[src/rtl/mem_access_unit_if.sv]
// mem_access_unit_if: EX->MEM op bundle with valid/ready handshake.
// master drives the op fields and in_valid, slave returns in_ready.
interface mem_access_unit_if;
  logic        in_valid;
  logic        in_ready;
  logic        in_store;
  logic [2:0]  in_funct3;
  logic [31:0] in_addr;
  logic [31:0] in_wdata;
  logic [4:0]  in_rd;

  modport master (
    output in_valid, in_store, in_funct3,
    output in_addr, in_wdata, in_rd,
    input  in_ready
  );

  modport slave (
    input  in_valid, in_store, in_funct3,
    input  in_addr, in_wdata, in_rd,
    output in_ready
  );
endinterface

[src/rtl/mem_access_unit.sv]
// mem_access_unit: RV32 MEM stage, loads/stores on word RAM, RMW for SB/SH.
// ports: clk, rst_n, up (op slave), ram_* (to ram_top), wb_* (RegFile), err.
module mem_access_unit #(
  parameter int RAM_AW = 16,
  parameter int DW     = 32
) (
  input  logic              clk,
  input  logic              rst_n,
  mem_access_unit_if.slave  up,
  output logic [RAM_AW-1:0] ram_addr,
  output logic [DW-1:0]     ram_wdata,
  output logic              ram_wen,
  input  logic [DW-1:0]     ram_rdata,
  output logic              wb_we,
  output logic [4:0]        wb_waddr,
  output logic [DW-1:0]     wb_wdata,
  output logic              err
);

  typedef enum logic [2:0] {
    S_IDLE,
    S_RD_WAIT,
    S_RESP,
    S_MERGE,
    S_WR
  } state_t;

  state_t r_state;
  state_t w_nxt;

  logic        r_store;
  logic [2:0]  r_f3;
  logic [1:0]  r_lane;
  logic [31:0] r_wdata;
  logic [4:0]  r_rd;

  logic              w_acc;
  logic              w_bad;
  logic [RAM_AW-1:0] w_ram_addr;
  logic [DW-1:0]     w_ram_wdata;
  logic              w_ram_wen;
  logic              w_wb_we;
  logic [4:0]        w_wb_waddr;
  logic [DW-1:0]     w_wb_wdata;
  logic              w_err;
  logic [7:0]        w_byte;
  logic [15:0]       w_half;
  logic [31:0]       w_ld;
  logic [31:0]       w_mrg;

  assign up.in_ready = (r_state == S_IDLE);
  assign w_acc = up.in_valid && (r_state == S_IDLE);

  // funct3 100/101 exist only as loads (LBU/LHU)
  always_comb begin
    w_bad = 1'b0;
    case (up.in_funct3)
      3'b000: w_bad = 1'b0;
      3'b001: w_bad = up.in_addr[0];
      3'b010: w_bad = |up.in_addr[1:0];
      3'b100: w_bad = up.in_store;
      3'b101: w_bad = up.in_store | up.in_addr[0];
      default: w_bad = 1'b1;
    endcase
  end

  assign w_byte = 8'(ram_rdata >> {r_lane, 3'b000});
  assign w_half = r_lane[1] ? ram_rdata[31:16]
                            : ram_rdata[15:0];

  always_comb begin
    w_ld = ram_rdata;
    case (r_f3)
      3'b000: w_ld = {{24{w_byte[7]}}, w_byte};
      3'b001: w_ld = {{16{w_half[15]}}, w_half};
      3'b100: w_ld = {24'h0, w_byte};
      3'b101: w_ld = {16'h0, w_half};
      default: w_ld = ram_rdata;
    endcase
  end

  always_comb begin
    w_mrg = ram_rdata;
    if (r_f3[0])
      w_mrg[{r_lane[1], 4'b0000} +: 16] = r_wdata[15:0];
    else
      w_mrg[{r_lane, 3'b000} +: 8] = r_wdata[7:0];
  end

  always_comb begin
    w_nxt       = r_state;
    w_ram_addr  = ram_addr;
    w_ram_wdata = ram_wdata;
    w_ram_wen   = 1'b0;
    w_wb_we     = 1'b0;
    w_wb_waddr  = wb_waddr;
    w_wb_wdata  = wb_wdata;
    w_err       = 1'b0;
    unique case (r_state)
      S_IDLE: begin
        if (up.in_valid) begin
          w_ram_addr = up.in_addr[RAM_AW+1:2];
          if (w_bad) begin
            w_err = 1'b1;
          end else if (up.in_store &&
                       up.in_funct3 == 3'b010) begin
            w_ram_wdata = up.in_wdata;
            w_ram_wen   = 1'b1;
            w_nxt       = S_WR;
          end else begin
            w_nxt = S_RD_WAIT;
          end
        end
      end
      S_RD_WAIT: begin
        w_nxt = r_store ? S_MERGE : S_RESP;
      end
      S_RESP: begin
        w_wb_we    = (r_rd != 5'd0);
        w_wb_waddr = r_rd;
        w_wb_wdata = w_ld;
        w_nxt      = S_IDLE;
      end
      S_MERGE: begin
        w_ram_wdata = w_mrg;
        w_ram_wen   = 1'b1;
        w_nxt       = S_WR;
      end
      S_WR: begin
        w_nxt = S_IDLE;
      end
      default: w_nxt = S_IDLE;
    endcase
  end

  always_ff @(posedge clk or negedge rst_n) begin
    if (!rst_n) begin
      r_state <= S_IDLE;
    end else begin
      r_state <= w_nxt;
    end
  end

  always_ff @(posedge clk or negedge rst_n) begin
    if (!rst_n) begin
      ram_addr  <= '0;
      ram_wdata <= '0;
      ram_wen   <= 1'b0;
      wb_we     <= 1'b0;
      wb_waddr  <= '0;
      wb_wdata  <= '0;
      err       <= 1'b0;
    end else begin
      ram_addr  <= w_ram_addr;
      ram_wdata <= w_ram_wdata;
      ram_wen   <= w_ram_wen;
      wb_we     <= w_wb_we;
      wb_waddr  <= w_wb_waddr;
      wb_wdata  <= w_wb_wdata;
      err       <= w_err;
    end
  end

  always_ff @(posedge clk or negedge rst_n) begin
    if (!rst_n) begin
      r_store <= 1'b0;
      r_f3    <= '0;
      r_lane  <= '0;
      r_wdata <= '0;
      r_rd    <= '0;
    end else if (w_acc) begin
      r_store <= up.in_store;
      r_f3    <= up.in_funct3;
      r_lane  <= up.in_addr[1:0];
      r_wdata <= up.in_wdata;
      r_rd    <= up.in_rd;
    end
  end

endmodule
[src/flat_wrapper.sv]
// flat-port wrapper written by rule: the top's interface ports become plain ports
module mem_access_unit_flat 
#(
  parameter int RAM_AW = 16,
  parameter int DW     = 32
)
  (clk, rst_n, ram_addr, ram_wdata, ram_wen, ram_rdata, wb_we, wb_waddr, wb_wdata, err, up_in_valid, up_in_store, up_in_funct3, up_in_addr, up_in_wdata, up_in_rd, up_in_ready);
  mem_access_unit_if up_i ();
  input  logic clk;
  input  logic rst_n;
  output logic [RAM_AW-1:0] ram_addr;
  output logic [DW-1:0] ram_wdata;
  output logic ram_wen;
  input  logic [DW-1:0] ram_rdata;
  output logic wb_we;
  output logic [4:0] wb_waddr;
  output logic [DW-1:0] wb_wdata;
  output logic err;
  input wire logic [$bits(up_i.in_valid)-1:0] up_in_valid;
  input wire logic [$bits(up_i.in_store)-1:0] up_in_store;
  input wire logic [$bits(up_i.in_funct3)-1:0] up_in_funct3;
  input wire logic [$bits(up_i.in_addr)-1:0] up_in_addr;
  input wire logic [$bits(up_i.in_wdata)-1:0] up_in_wdata;
  input wire logic [$bits(up_i.in_rd)-1:0] up_in_rd;
  output wire logic [$bits(up_i.in_ready)-1:0] up_in_ready;
  assign up_i.in_valid = up_in_valid;
  assign up_i.in_store = up_in_store;
  assign up_i.in_funct3 = up_in_funct3;
  assign up_i.in_addr = up_in_addr;
  assign up_i.in_wdata = up_in_wdata;
  assign up_i.in_rd = up_in_rd;
  assign up_in_ready = up_i.in_ready;
  mem_access_unit #(.RAM_AW(RAM_AW), .DW(DW)) u_core (.clk(clk), .rst_n(rst_n), .up(up_i), .ram_addr(ram_addr), .ram_wdata(ram_wdata), .ram_wen(ram_wen), .ram_rdata(ram_rdata), .wb_we(wb_we), .wb_waddr(wb_waddr), .wb_wdata(wb_wdata), .err(err));
endmodule
[config.mk]
export PLATFORM = asap7
export DESIGN_NAME = mem_access_unit_flat
export DESIGN_NICKNAME = d
export VERILOG_FILES = /design/src/rtl/mem_access_unit_if.sv /design/src/rtl/mem_access_unit.sv /design/src/flat_wrapper.sv
export SDC_FILE = /design/constraint.sdc
export NUM_CORES = 1
export LEC_CHECK = 0
export ABC_AREA = 1
export ABC_CLOCK_PERIOD_IN_PS = 470
export BUFFER_PORTS_ARGS = -buffer_cell BUFx2_ASAP7_75t_R
export CAP_MARGIN = 40
export CORE_MARGIN = 1.5
export CORE_UTILIZATION = 45
export CORNER = TC
export DETAILED_ROUTE_END_ITERATION = 10
export GPL_TIMING_DRIVEN = 0
export PLACE_DENSITY = 0.79
export SLEW_MARGIN = 20
export SYNTH_ARGS = -nofsm -noshare
export SYNTH_HDL_FRONTEND = slang
export SYNTH_SLANG_ARGS = --single-unit
export TNS_END_PERCENT = 5
[constraint.sdc]
# times in ps, capacitances in fF
create_clock -name clk -period 470 [get_ports clk]
set_input_delay 94 -clock clk [delete_from_list [all_inputs] [get_ports clk]]
set_output_delay 94 -clock clk [all_outputs]
set_load 1 [all_outputs]
# Yosys cells after proc, flatten, opt, wreduce, memory -nomap -nowiden
# Cells that the tools add are included.
# Widths: inputs -> output; s select.
word_totals:
  wordCells: 68
  romBits: 0
  latchBits: 0
  memories: 0
  in_bits: 108
  ram_bits: 0
  output_inout_bits: 89
  register_bits: 118
op_classes:
  eq_ne: 13
  multipliers: 0
  div_mod_pow: 0
  order_cmp: 0
  n_addsub: 2
  mux: 23
  reduce_logical: 11
  n_bitwise: 1
  n_shift: 5
op_table:
  columns: ["op", "n"]
  rows:
  - ["$mux 32", 4]
  - ["$pmux 32 s4", 1]
  - ["$bwmux 32", 2]
  - ["$pmux 32 s2", 1]
  - ["$shift 16x7->32 const A", 1]
  - ["$shift 8x7->32 const A", 1]
  - ["$shiftx 16x7->32", 1]
  - ["$shiftx 8x7->32", 1]
  - ["$shr 32x5->8", 1]
  - ["$mux 16", 1]
  - ["$neg 5->7", 2]
  - ["$eq 3x3->1 const B", 4]
  - ["$eq 3x1->1 const B", 3]
  - ["$eq 3x2->1 const B", 3]
  - ["$logic_not 3->1", 3]
  - ["$mux 3", 3]
  - ["$pmux 3 s3", 1]
  - ["$mux 1", 8]
  - ["$pmux 1 s5", 1]
  - ["$reduce_bool 5->1", 1]
  - ["$ne 2x2->1 const B", 2]
  - ["$reduce_and 2->1", 2]
  - ["$reduce_and 4->1", 1]
  - ["$logic_and 1x1->1", 2]
  - ["other kinds (5)", 5]

# Logic depth before layout (Yosys ltp)
# Gate-level depths: netlist of run 1.
logic_depth:
  word_depth: 6
  ltp_mapped: 9
  ltp_nobuf: 8

# Worst setup path before layout of run 1
# No wires, ideal clock.
synth_path:
  kind: "reg-to-reg"
  from: "reg u_core.r_state[1]"
  to: "reg u_core.ram_wdata[24]"
  arrival_time_ps: 236.3
  path_stages_with_launch: 8
  required_ps: 443.2
  synth_period_minus_slack_ps: 263.1
  setup_slack_ps: 206.9
  path_cell_list: "DFFASRHQNx1 -> AND3x2 -> INVx2 -> OAI21x1 -> OAI21x1 -> BUFx3 -> BUFx3 -> OAI21x1"
synth_via:
  elab_chain_len: 3
  elab_cells_between_ends: 8
  classes_between: "4 x eq/ne; 1 x mux; 3 x reduce/logical"
synth_lines:
  columns: ["item", "line", "source"]
  rows:
  - ["start, declared", "mem_access_unit.sv:28", "state_t r_state;"]
  - ["start signal, assigned", "mem_access_unit.sv:140", "r_state <= w_nxt;"]
  - ["$logic_not 3->1 / $eq 3x2->1 (equally long branches)", "mem_access_unit.sv:99", "unique case (r_state)"]
  - ["$ne 2x1->1 (no line), or another cell as far along", null, null]
  - ["$reduce_and 4->1 (no line)", null, null]
  - ["end signal, assigned", "mem_access_unit.sv:155", "ram_wdata <= w_ram_wdata;"]
  - ["end, declared", "mem_access_unit.sv:11", "output logic [DW-1:0] ram_wdata,"]
# Parallel ways exist; a longest one is shown, timed or not.
# A chain may end at the register's enable or synchronous reset.

# Worst setup path after layout of run 1
layout_path:
  from: "reg u_core.r_state[1]"
  to: "out up_in_ready"
layout_via:
  elab_chain_len: 1
layout_lines:
  columns: ["item", "line", "source"]
  rows:
  - ["$logic_not 3->1", "mem_access_unit.sv:51", "assign up.in_ready = (r_state == S_IDLE);"]
  - ["end, declared", "flat_wrapper.sv:25", "output wire logic [$bits(up_i.in_ready)-1:0] up_in_ready;"]
# No other way between the ends.

==> results of run 1 <==
-- metal layers --
layer	GRT usage, %	vias to the layer above	routed length [um]
M2	24.0	5251	1110
M5	3.80	2	170
M1	-	3556	-
M4	4.39	125	475
M7	0	-	0
M3	20.1	797	1470
M6	0	0	0
-- worst reg2reg max path, stage by stage (launching register included) --
cell and delay, ps:
DFFASRHQNx1 63, INVx1 14, NAND2x1 23, NOR2x2 24, INVx2 24, OAI21x1 23
INVx2 22, BUFx2 53, OAI21x1 28, OAI21x1 11
-- final cells by class --
cell class                      count  area share (%)
Multi-Input combinational cell    589            40.9
Sequential cell                   118            30.9
Timing Repair Buffer              184            9.78
Inverter                          162            4.99
Tie cell                          118            3.56
Buffer                             66            3.54
Clock buffer                       19            2.59
Tap cell                          118            2.37
Clock inverter                     13            1.39
-- where the power goes --
| part | switching, W | internal, W | total (W) |
|---|---|---|---|
| logic | 0.000805 | 0.000537 | 0.00134 |
| clock network | 0.000152 | 0.000182 | 0.000334 |
| registers | 0.0000678 | 0.000495 | 0.000563 |
-- stage by stage --
step,utilization (%),instances
after CTS,56.7,1387
final,56.7,1387
after detailed placement,54.5,1355
after global placement,54.1,1353
after global routing,56.7,1387
after floorplan,-,1053
-- kinds of logic after synthesis --
logic type             synth area share [%]
and+or+nand+nor                        16.4
AOI/OAI and AO/OA                      34.5
DFF                                    38.4
buffers and inverters                  10.6
other                                0.0376
-- sequential cells by signal, summed over array words and instances, names as in the netlist --
register          count
u_core.wb_we          1
u_core.r_wdata       16
u_core.err            1
u_core.wb_waddr       5
u_core.r_store        1
u_core.ram_wen        1
u_core.ram_addr      16
u_core.r_state        3
u_core.r_lane         2
u_core.ram_wdata     32
u_core.wb_wdata      32
u_core.r_rd           5
u_core.r_f3           3
-- how the worst max path moves through the flow --
stage	start	to	slack (ps)	cells after the start
2_1_floorplan	u_core.r_state[1]$_DFFE_PN0P_	u_core.ram_wdata[24]$_DFFE_PN0P_	207	7
3_3_place_gp	up_in_funct3[0]	u_core.ram_wdata[30]$_DFFE_PN0P_	151	8
3_5_place_dp	up_in_funct3[0]	u_core.ram_wdata[30]$_DFFE_PN0P_	148	8
4_1_cts	u_core.r_state[1]$_DFFE_PN0P_	up_in_ready	104	3
5_1_grt	u_core.r_state[1]$_DFFE_PN0P_	up_in_ready	96	3
6_report	u_core.r_state[1]$_DFFE_PN0P_	up_in_ready	105	3
-- cell usage in the layout (no fill, tap or decap), drive strengths merged --
cell / synthesis / layout
CKINVDC: 0 / 3
NOR2: 55 / 55
AND4: 1 / 1
DFFASRHQN: 118 / 118
BUF: 66 / 269
AOI21: 66 / 66
NAND2: 71 / 71
AND2: 27 / 27
AO22: 5 / 5
OAI21: 137 / 137
TIEHI: 1 / 118
OA211: 1 / 1
INV: 162 / 172
AO21: 98 / 98
NAND3: 1 / 1
OR3: 16 / 16
OA21: 57 / 57
AND3: 36 / 36
OR2: 8 / 8
AOI211: 1 / 1
NOR3: 1 / 1
OAI22: 8 / 8
-- cells in the mapped netlist (8+ instances only) --
library cell and instances:
DFFASRHQNx1 118, AOI21x1 66, OAI21x1 137, OR3x1 16, BUFx2 56, OAI22x1 8
NAND2x1 71, AND2x2 27, AND3x1 35, OA21x2 57, OR2x2 8, NOR2x1 54
INVx1 154, AO21x1 98
==> flow_summary.json, run 1 <==
{
  "synth-seq-cells": 118,
  "path_buf_inv": 2,
  "relSlewSlack_pct": 71.6,
  "wl_per_cell_um": 2.32,
  "async_flop_share_pct": 100,
  "clockBufferDepth": 2,
  "initial_core_util_pct": 45.6,
  "vias": 9731,
  "drc": 0,
  "synth_flop_cell": "DFFASRHQNx1",
  "seq_area_um2": 44.7,
  "grt.overflow.total": 0,
  "n_fill_cell": 1439,
  "ant_nets": 0,
  "start_kind": "flip-flop",
  "synthToLayoutAreaGrowth_pct": 24.5,
  "io_pins": 197,
  "num_rows": 59,
  "layout_setup_ws_ps": 105,
  "fp.dieH_um": 19.1,
  "grt_pass1_wl_mm": 4.84,
  "power_w": 0.00224,
  "cts_buffers": 17,
  "critical_path.most_common_cell": "BUFx2",
  "core_um2": 255,
  "synth_area_leader_cell": "DFFASRHQNx1",
  "htree_levels": 4,
  "dieArea_um2": 364,
  "die_w_um": 19.1,
  "p_leak_nw": 98.4,
  "status": "complete, no violations",
  "p_per_area_nw_per_um2": 15400,
  "nNetsFinal": 1364,
  "syn-instance-count": 936,
  "ys_seq_area_share_pct": 38.4,
  "cp_max_fo": 10,
  "syn_avg_cell_area_um2": 0.124,
  "fin_crit_sh_pct": 77.6,
  "place_congestion": 0.609,
  "r2r-end": "u_core.ram_wdata[31]$_DFFE_PN0P_",
  "hold_slack_ps": 17.4,
  "slowest_delay_ps": 70,
  "cts_setup_buffers": 0,
  "tightest_slew_ps": 91.0,
  "drive_gt1_share_pct": 30.3,
  "cts.clk_slew.worst_paths_ps": 16,
  "viasPerCell": 7.02,
  "criticalPathCategory": "reg -> out",
  "grt_usage_pct": 10.6,
  "cp_slowest_cell": "DFFASRHQNx1",
  "yosysUniqueCellTypes": 27,
  "critPathArrivalTime_ps": 271,
  "maxCapViolations": 0,
  "netlist.area_leader.share_pct": 38.4,
  "multiInputGateArea_um2": 59.3,
  "rsz0062_at_grt": "false",
  "fin_skew_ps": 5.02,
  "required_ps": 376,
  "path_cells": "AND3x2 > BUFx2 > BUFx2",
  "timing_hold_violations_final": 0,
  "cts_hold_buf": 0,
  "antennaDiodeCount": 0,
  "place_ws_ps": 148,
  "critPathTopFamily": "flip-flops",
  "wirelength_mm": 3.22,
  "hp-class": "in -> async",
  "ir_drop_mv": 5.95,
  "fin_area_um2": 145,
  "max_freq_mhz": 2740,
  "cts_tree": "done",
  "root_buffer": "BUFx4",
  "final-max-slew-violation-count": 0,
  "r2r_setup_slack_ps": 164,
  "drt_iter0_markers": 171,
  "setup_tns_ps": 0,
  "cts.sinks": 118,
  "place_area_um2": 139,
  "synth_top_cells_by_area": "DFFASRHQNx1, OAI21x1, AO21x1",
  "cts_resized": 0,
  "dp_hpwl_mm": 2.57,
  "setup_viol": 0,
  "reg2reg_depth": 9,
  "first_pass_iters": 4,
  "clk-insertion-delay-late_ps": 86,
  "port_buffers": 182,
  "yosysWarnings": 1,
  "first_global_vias": 8684,
  "cp-end-kind": "primary output",
  "grt_max_degree": 48,
  "rr_startpoint": "u_core.r_state[0]$_DFFE_PN0P_",
  "period_needed_ps": 365,
  "synth_area_um2": 116
}
(Power assumes the default switching activity.)
==> run 2, diff against run 1 <==
--- a/config.mk
+++ b/config.mk
@@ -6,7 +6,7 @@
 export NUM_CORES = 1
 export LEC_CHECK = 0
 export ABC_AREA = 1
-export ABC_CLOCK_PERIOD_IN_PS = 470
+export ABC_CLOCK_PERIOD_IN_PS = 335
 export BUFFER_PORTS_ARGS = -buffer_cell BUFx2_ASAP7_75t_R
 export CAP_MARGIN = 40
 export CORE_MARGIN = 1.5
@@ -14,7 +14,7 @@
 export CORNER = TC
 export DETAILED_ROUTE_END_ITERATION = 10
 export GPL_TIMING_DRIVEN = 0
-export PLACE_DENSITY = 0.79
+export PLACE_DENSITY = 0.82
 export SLEW_MARGIN = 20
 export SYNTH_ARGS = -nofsm -noshare
 export SYNTH_HDL_FRONTEND = slang
==> constraint.sdc (replaced) <==
# times in ps, capacitances in fF
create_clock -name clk -period 335 [get_ports clk]
set_input_delay 67 -clock clk [delete_from_list [all_inputs] [get_ports clk]]
set_output_delay 67 -clock clk [all_outputs]
set_load 1 [all_outputs]
==> run 2 against run 1 <==
Against the previous run: count of clock-buffer cells in the layout stayed put; hold slack worse by 9.9 ps; total power is 40% higher; die area stayed put; critical path depth is 1 lower; sequential share of layout area is 0.11 points lower.
==> flow_summary.json, run 2 (synthesized netlist as in run 1, its figures left out) <==
{
  "initial_core_util_pct": 45.6,
  "ant_nets": 0,
  "n_fill_cell": 1397,
  "first_global_vias": 8720,
  "dp.cells": 1355,
  "clk-insertion-delay-late_ps": 88,
  "vias": 9543,
  "final-max-slew-violation-count": 0,
  "cp-end-kind": "primary output",
  "hold_start": "up_in_wdata[15]",
  "max_freq_mhz": 3140,
  "port_buffers": 182,
  "power_frac_seq_pct": 25.2,
  "start_kind": "flip-flop",
  "fin_crit_sh_pct": 95.0,
  "tightest_slew_ps": 101,
  "required_ps": 268,
  "clockBufferDepth": 2,
  "wl_per_cell_um": 2.27,
  "power.internal_w": 0.00170,
  "core_um2": 255,
  "cts_setup_buffers": 0,
  "drive_gt1_share_pct": 30.6,
  "htree_levels": 4,
  "root_buffer": "BUFx4",
  "cts_tree": "done",
  "cts_resized": 0,
  "period_needed_ps": 318,
  "clkPwrFrac_pct": 14.9,
  "antennaDiodeCount": 0,
  "rr_startpoint": "u_core.r_state[1]$_DFFE_PN0P_",
  "p_switching_w": 0.00143,
  "setup_tns_ps": 0,
  "wirelength_mm": 3.16,
  "timing_hold_violations_final": 0,
  "cp_max_fo": 15,
  "first_pass_iters": 4,
  "grt_max_degree": 47,
  "num_rows": 59,
  "viasPerCell": 6.86,
  "final_cell_mix": "BUFx2, INVx1, OAI21x1",
  "instances_no_fill": 1392,
  "fp.dieH_um": 19.1,
  "drc": 0,
  "cts_buffers": 17,
  "io_pins": 197,
  "grt_pass1_wl_mm": 4.80,
  "synthToLayoutAreaGrowth_pct": 24.9,
  "switching_share_pct": 45.7,
  "place_ws_ps": 34.1,
  "layout_commonest_cell": "BUFx2",
  "die_w_um": 19.1,
  "grt_usage_pct": 10.5,
  "dp_hpwl_mm": 2.58,
  "startpoint": "u_core.r_state[1]$_DFFE_PN0P_",
  "nNetsFinal": 1369,
  "cts.clk_slew.worst_paths_ps": 15,
  "reg_top3": "u_core.ram_wdata: 32 flops, u_core.wb_wdata: 32 flops",
  "cts.sinks": 118,
  "power_w": 0.00313,
  "criticalPathCategory": "reg -> out",
  "rsz0062_at_grt": "false",
  "setup_viol": 0,
  "ir_drop_mv": 9.52,
  "status": "complete, no violations",
  "critPathArrivalTime_ps": 251,
  "p_leak_nw": 98.7,
  "pwr-share-comb_pct": 59.9,
  "p_per_area_nw_per_um2": 21500,
  "grt.overflow.total": 0,
  "hp-class": "in -> reg",
  "drt_iter0_markers": 168,
  "layout_setup_ws_ps": 16.7,
  "dieArea_um2": 364,
  "relSlewSlack_pct": 68.4,
  "place_congestion": 0.622,
  "maxCapViolations": 0,
  "fin_skew_ps": 5.89
}
[run 2: cell count changes in the layout (fill, tap and decap cells not counted)]
cell,previous run,this run
INVx4,2,3
INVx5,5,3
BUFx2,237,242
CKINVDCx6p67,1,0
CKINVDCx5p33,2,4
[run 2: power by group through the flow]
stage | sequential [W] | clock, W | combinational [W]
after floorplan | 0.000786 | 0 | 0.00149
after global placement | 0.000797 | 0 | 0.00185
after detailed placement | 0.000799 | 0 | 0.00187
after CTS | 0.000790 | 0.000468 | 0.00188
after global routing | 0.000798 | 0.000486 | 0.00197
final | 0.000790 | 0.000467 | 0.00188
[run 2: cell type report]
type                    count  area [um2]  area share [%]
flip-flops and latches    118        44.7            30.7
multi-input cells         589        59.3            40.8
inverters                 162        7.23            4.97
tie cells                 118        5.16            3.55
plain buffers              65        5.06            3.48
clock buffers              19        3.75            2.58
clock inverters            13        2.19            1.50
well taps                 118        3.44            2.37
repair buffers            190        14.6            10.0
[run 2: timing repair]
action,in CTS,in global routing
setup endpoints to repair,1,0
hold endpoints to repair,32,5
hold buffers,1,5
[run 2: per-stage QoR]
stage,area [um2],hold slack (ps),util (%)
floorplan,122,45.8,-
global placement,138,65.0,54.1
detailed placement,139,65.5,54.5
CTS,145,2.76,56.8
global route,145,0.825,56.9
finish,145,7.46,56.9
[run 2: path summary, 6_finish.rpt]
| check | end | slack, ps | depth (start not counted) |
|---|---|---|---|
| worst min-delay path | u_core.r_wdata[15]$_DFFE_PN0P_ | 7 | 2 |
| min in group asynchronous | u_core.ram_wdata[4]$_DFFE_PN0P_ | 10 | 2 |
| worst max-delay path | up_in_ready | 17 | 2 |
| max in group asynchronous | u_core.wb_wdata[10]$_DFFE_PN0P_ | 222 | 3 |
| worst max register to register | u_core.ram_wdata[11]$_DFFE_PN0P_ | 25 | 7 |
| worst min register to register | u_core.ram_wdata[25]$_DFFE_PN0P_ | 65 | 3 |
[run 2: worst max-delay path: stages (launching register included)]
cell and delay (ps):
DFFASRHQNx1 70, AND3x2 61, BUFx2 32
[run 2: metal layers]
layer,vias up,GRT usage (%),wire length (um)
M7,-,0,0
M6,0,0,0
M5,2,3.60,155
M4,108,4.97,500
M3,831,19.6,1440
M2,5036,23.6,1070
M1,3566,-,-
==> run 3, diff against run 2 <==
==> constraint.sdc (replaced) <==
# times in ps, capacitances in fF
create_clock -name clk -period 335 [get_ports clk]
set_input_delay 33.5 -clock clk [delete_from_list [all_inputs] [get_ports clk]]
set_output_delay 33.5 -clock clk [all_outputs]
set_load 1 [all_outputs]
==> run 3 against run 2 <==
Against the previous run: total power grew 1.8%; die area is the same; clock power is essentially flat; flip-flop and latch count is the same; utilization grew 4.1 points; largest cell class unchanged.
==> flow_summary.json, run 3 (synthesized netlist as in run 1, its figures left out) <==
{
  "drive_gt1_share_pct": 37.6,
  "rsz0062_at_grt": "false",
  "final_cell_mix": "BUFx2, INVx1, OAI21x1",
  "first_global_vias": 9501,
  "period_needed_ps": 313,
  "critPathTopFamily": "buffers and inverters",
  "layout_commonest_cell": "BUFx2",
  "clockBufferDepth": 2,
  "grt_pass1_wl_mm": 5.06,
  "port_buffers": 182,
  "relSlewSlack_pct": 54.1,
  "timing_hold_violations_final": 0,
  "slowest_delay_ps": 73,
  "instances_no_fill": 1535,
  "critPathArrivalTime_ps": 380,
  "dp_hpwl_mm": 2.58,
  "first_pass_iters": 4,
  "cts_buffers": 17,
  "cp-end-kind": "flip-flop",
  "wirelength_mm": 3.34,
  "path_buf_inv": 4,
  "reg_top3": "u_core.ram_wdata: 32 flops, u_core.wb_wdata: 32 flops",
  "p_leak_nw": 109,
  "dr_wl_m4_um": 538,
  "setup_viol": 0,
  "hold_start": "ram_rdata[7]",
  "final-max-slew-violation-count": 0,
  "cp_max_fo": 10,
  "core_um2": 255,
  "clk-insertion-delay-late_ps": 88,
  "cts.sinks": 118,
  "io_pins": 197,
  "grt_max_degree": 47,
  "cts_resized": 0,
  "start_kind": "flip-flop",
  "max_freq_mhz": 3200,
  "criticalPathCategory": "reg -> reg",
  "path_cells": "INVx1 > AND3x1 > INVx1 > BUFx2 > AO21x1 > OAI21x1 > BUFx2",
  "setup_tns_ps": 0,
  "vias": 10302,
  "fp.dieH_um": 19.1,
  "fin_crit_sh_pct": 93.4,
  "ant_nets": 0,
  "drt-m2-wl_mm": 1.07,
  "startpoint": "u_core.r_state[1]$_DFFE_PN0P_",
  "synthToLayoutAreaGrowth_pct": 33.9,
  "rr_startpoint": "u_core.r_state[1]$_DFFE_PN0P_",
  "place_congestion": 0.622,
  "grt.overflow.total": 0,
  "num_rows": 59,
  "drt_iter0_markers": 188,
  "root_buffer": "BUFx4",
  "initial_core_util_pct": 45.6,
  "drc": 0,
  "dieArea_um2": 364,
  "htree_levels": 4,
  "ir_drop_mv": 9.52,
  "dp.cells": 1355,
  "die_w_um": 19.1,
  "fin_skew_ps": 6.04,
  "tightest_slew_ps": 147,
  "viasPerCell": 6.71,
  "p_per_area_nw_per_um2": 20400,
  "cp_slowest_cell": "DFFASRHQNx1",
  "required_ps": 402,
  "cts.clk_slew.worst_paths_ps": 15,
  "wl_per_cell_um": 2.17,
  "maxCapViolations": 0,
  "wl_m3_mm": 1.61,
  "hp-class": "in -> reg",
  "status": "complete, no violations",
  "grt_usage_pct": 10.9,
  "cts_tree": "done",
  "antennaDiodeCount": 0,
  "nNetsFinal": 1512
}
-- run 3: cell types whose count changed in the layout (fill, tap and decap cells not counted), sizes merged --
cell,change
BUF,+143
-- run 3: metal layers --
metal	vias to the layer above	part of all wire (%)	track usage, %
M3	939	48	22.1
M6	0	0.060	0
M7	-	0	0
M1	3852	-	-
M2	5391	32	24.0
M5	4	3.4	2.44
M4	116	16	4.71
-- run 3: metrics by stage --
step	area (um2)	total power [W]	utilization, %	hold slack [ps]	setup WS, ps
after floorplan	122	0.00227	-	12.3	71.9
after global placement	138	0.00265	54.1	60.8	37.5
after detailed placement	139	0.00267	54.5	54.5	34.1
after CTS	155	0.00318	60.5	0.167	23.7
after global routing	156	0.00330	61.0	0.0177	7.50
final	156	0.00319	61.0	1.00	22.1
-- run 3: path summary, 6_finish.rpt --
path | end | depth (start not counted) | slack (ps)
max in group asynchronous | u_core.err$_DFF_PN0_ | 4 | 261
setup reg to reg | u_core.wb_wdata[14]$_DFFE_PN0P_ | 7 | 22
hold / removal | u_core.wb_wdata[7]$_DFFE_PN0P_ | 4 | 1
hold reg to reg | u_core.ram_wdata[25]$_DFFE_PN0P_ | 3 | 65
setup / recovery | u_core.wb_wdata[14]$_DFFE_PN0P_ | 7 | 22
min in group asynchronous | u_core.r_wdata[11]$_DFFE_PN0P_ | 4 | 2
-- run 3: repair_timing --
item,in CTS,in global routing
hold buffers,129,19
hold endpoints to repair,139,21
setup buffers,0,0
-- run 3: tightest hold or removal path, stage by stage --
cell and delay, ps:
BUFx2 21, NAND2x1 14, OA211x2 25, AOI21x1 9
-- run 3: cell type report --
class                   instances  area (um2)
fillers                      1340        99.6
multi-input cells             589        59.3
flip-flops and latches        118        44.7
repair buffers                332        25.0
inverters                     162        7.23
tie cells                     118        5.16
plain buffers                  66        5.13
clock buffers                  19        3.75
well taps                     118        3.44
clock inverters                13        2.19
-- run 3: report_power, final --
| part | switching, W | internal, W |
|---|---|---|
| logic | 0.00114 | 0.000785 |
| registers | 0.0000967 | 0.000694 |
| clock network | 0.000213 | 0.000255 |
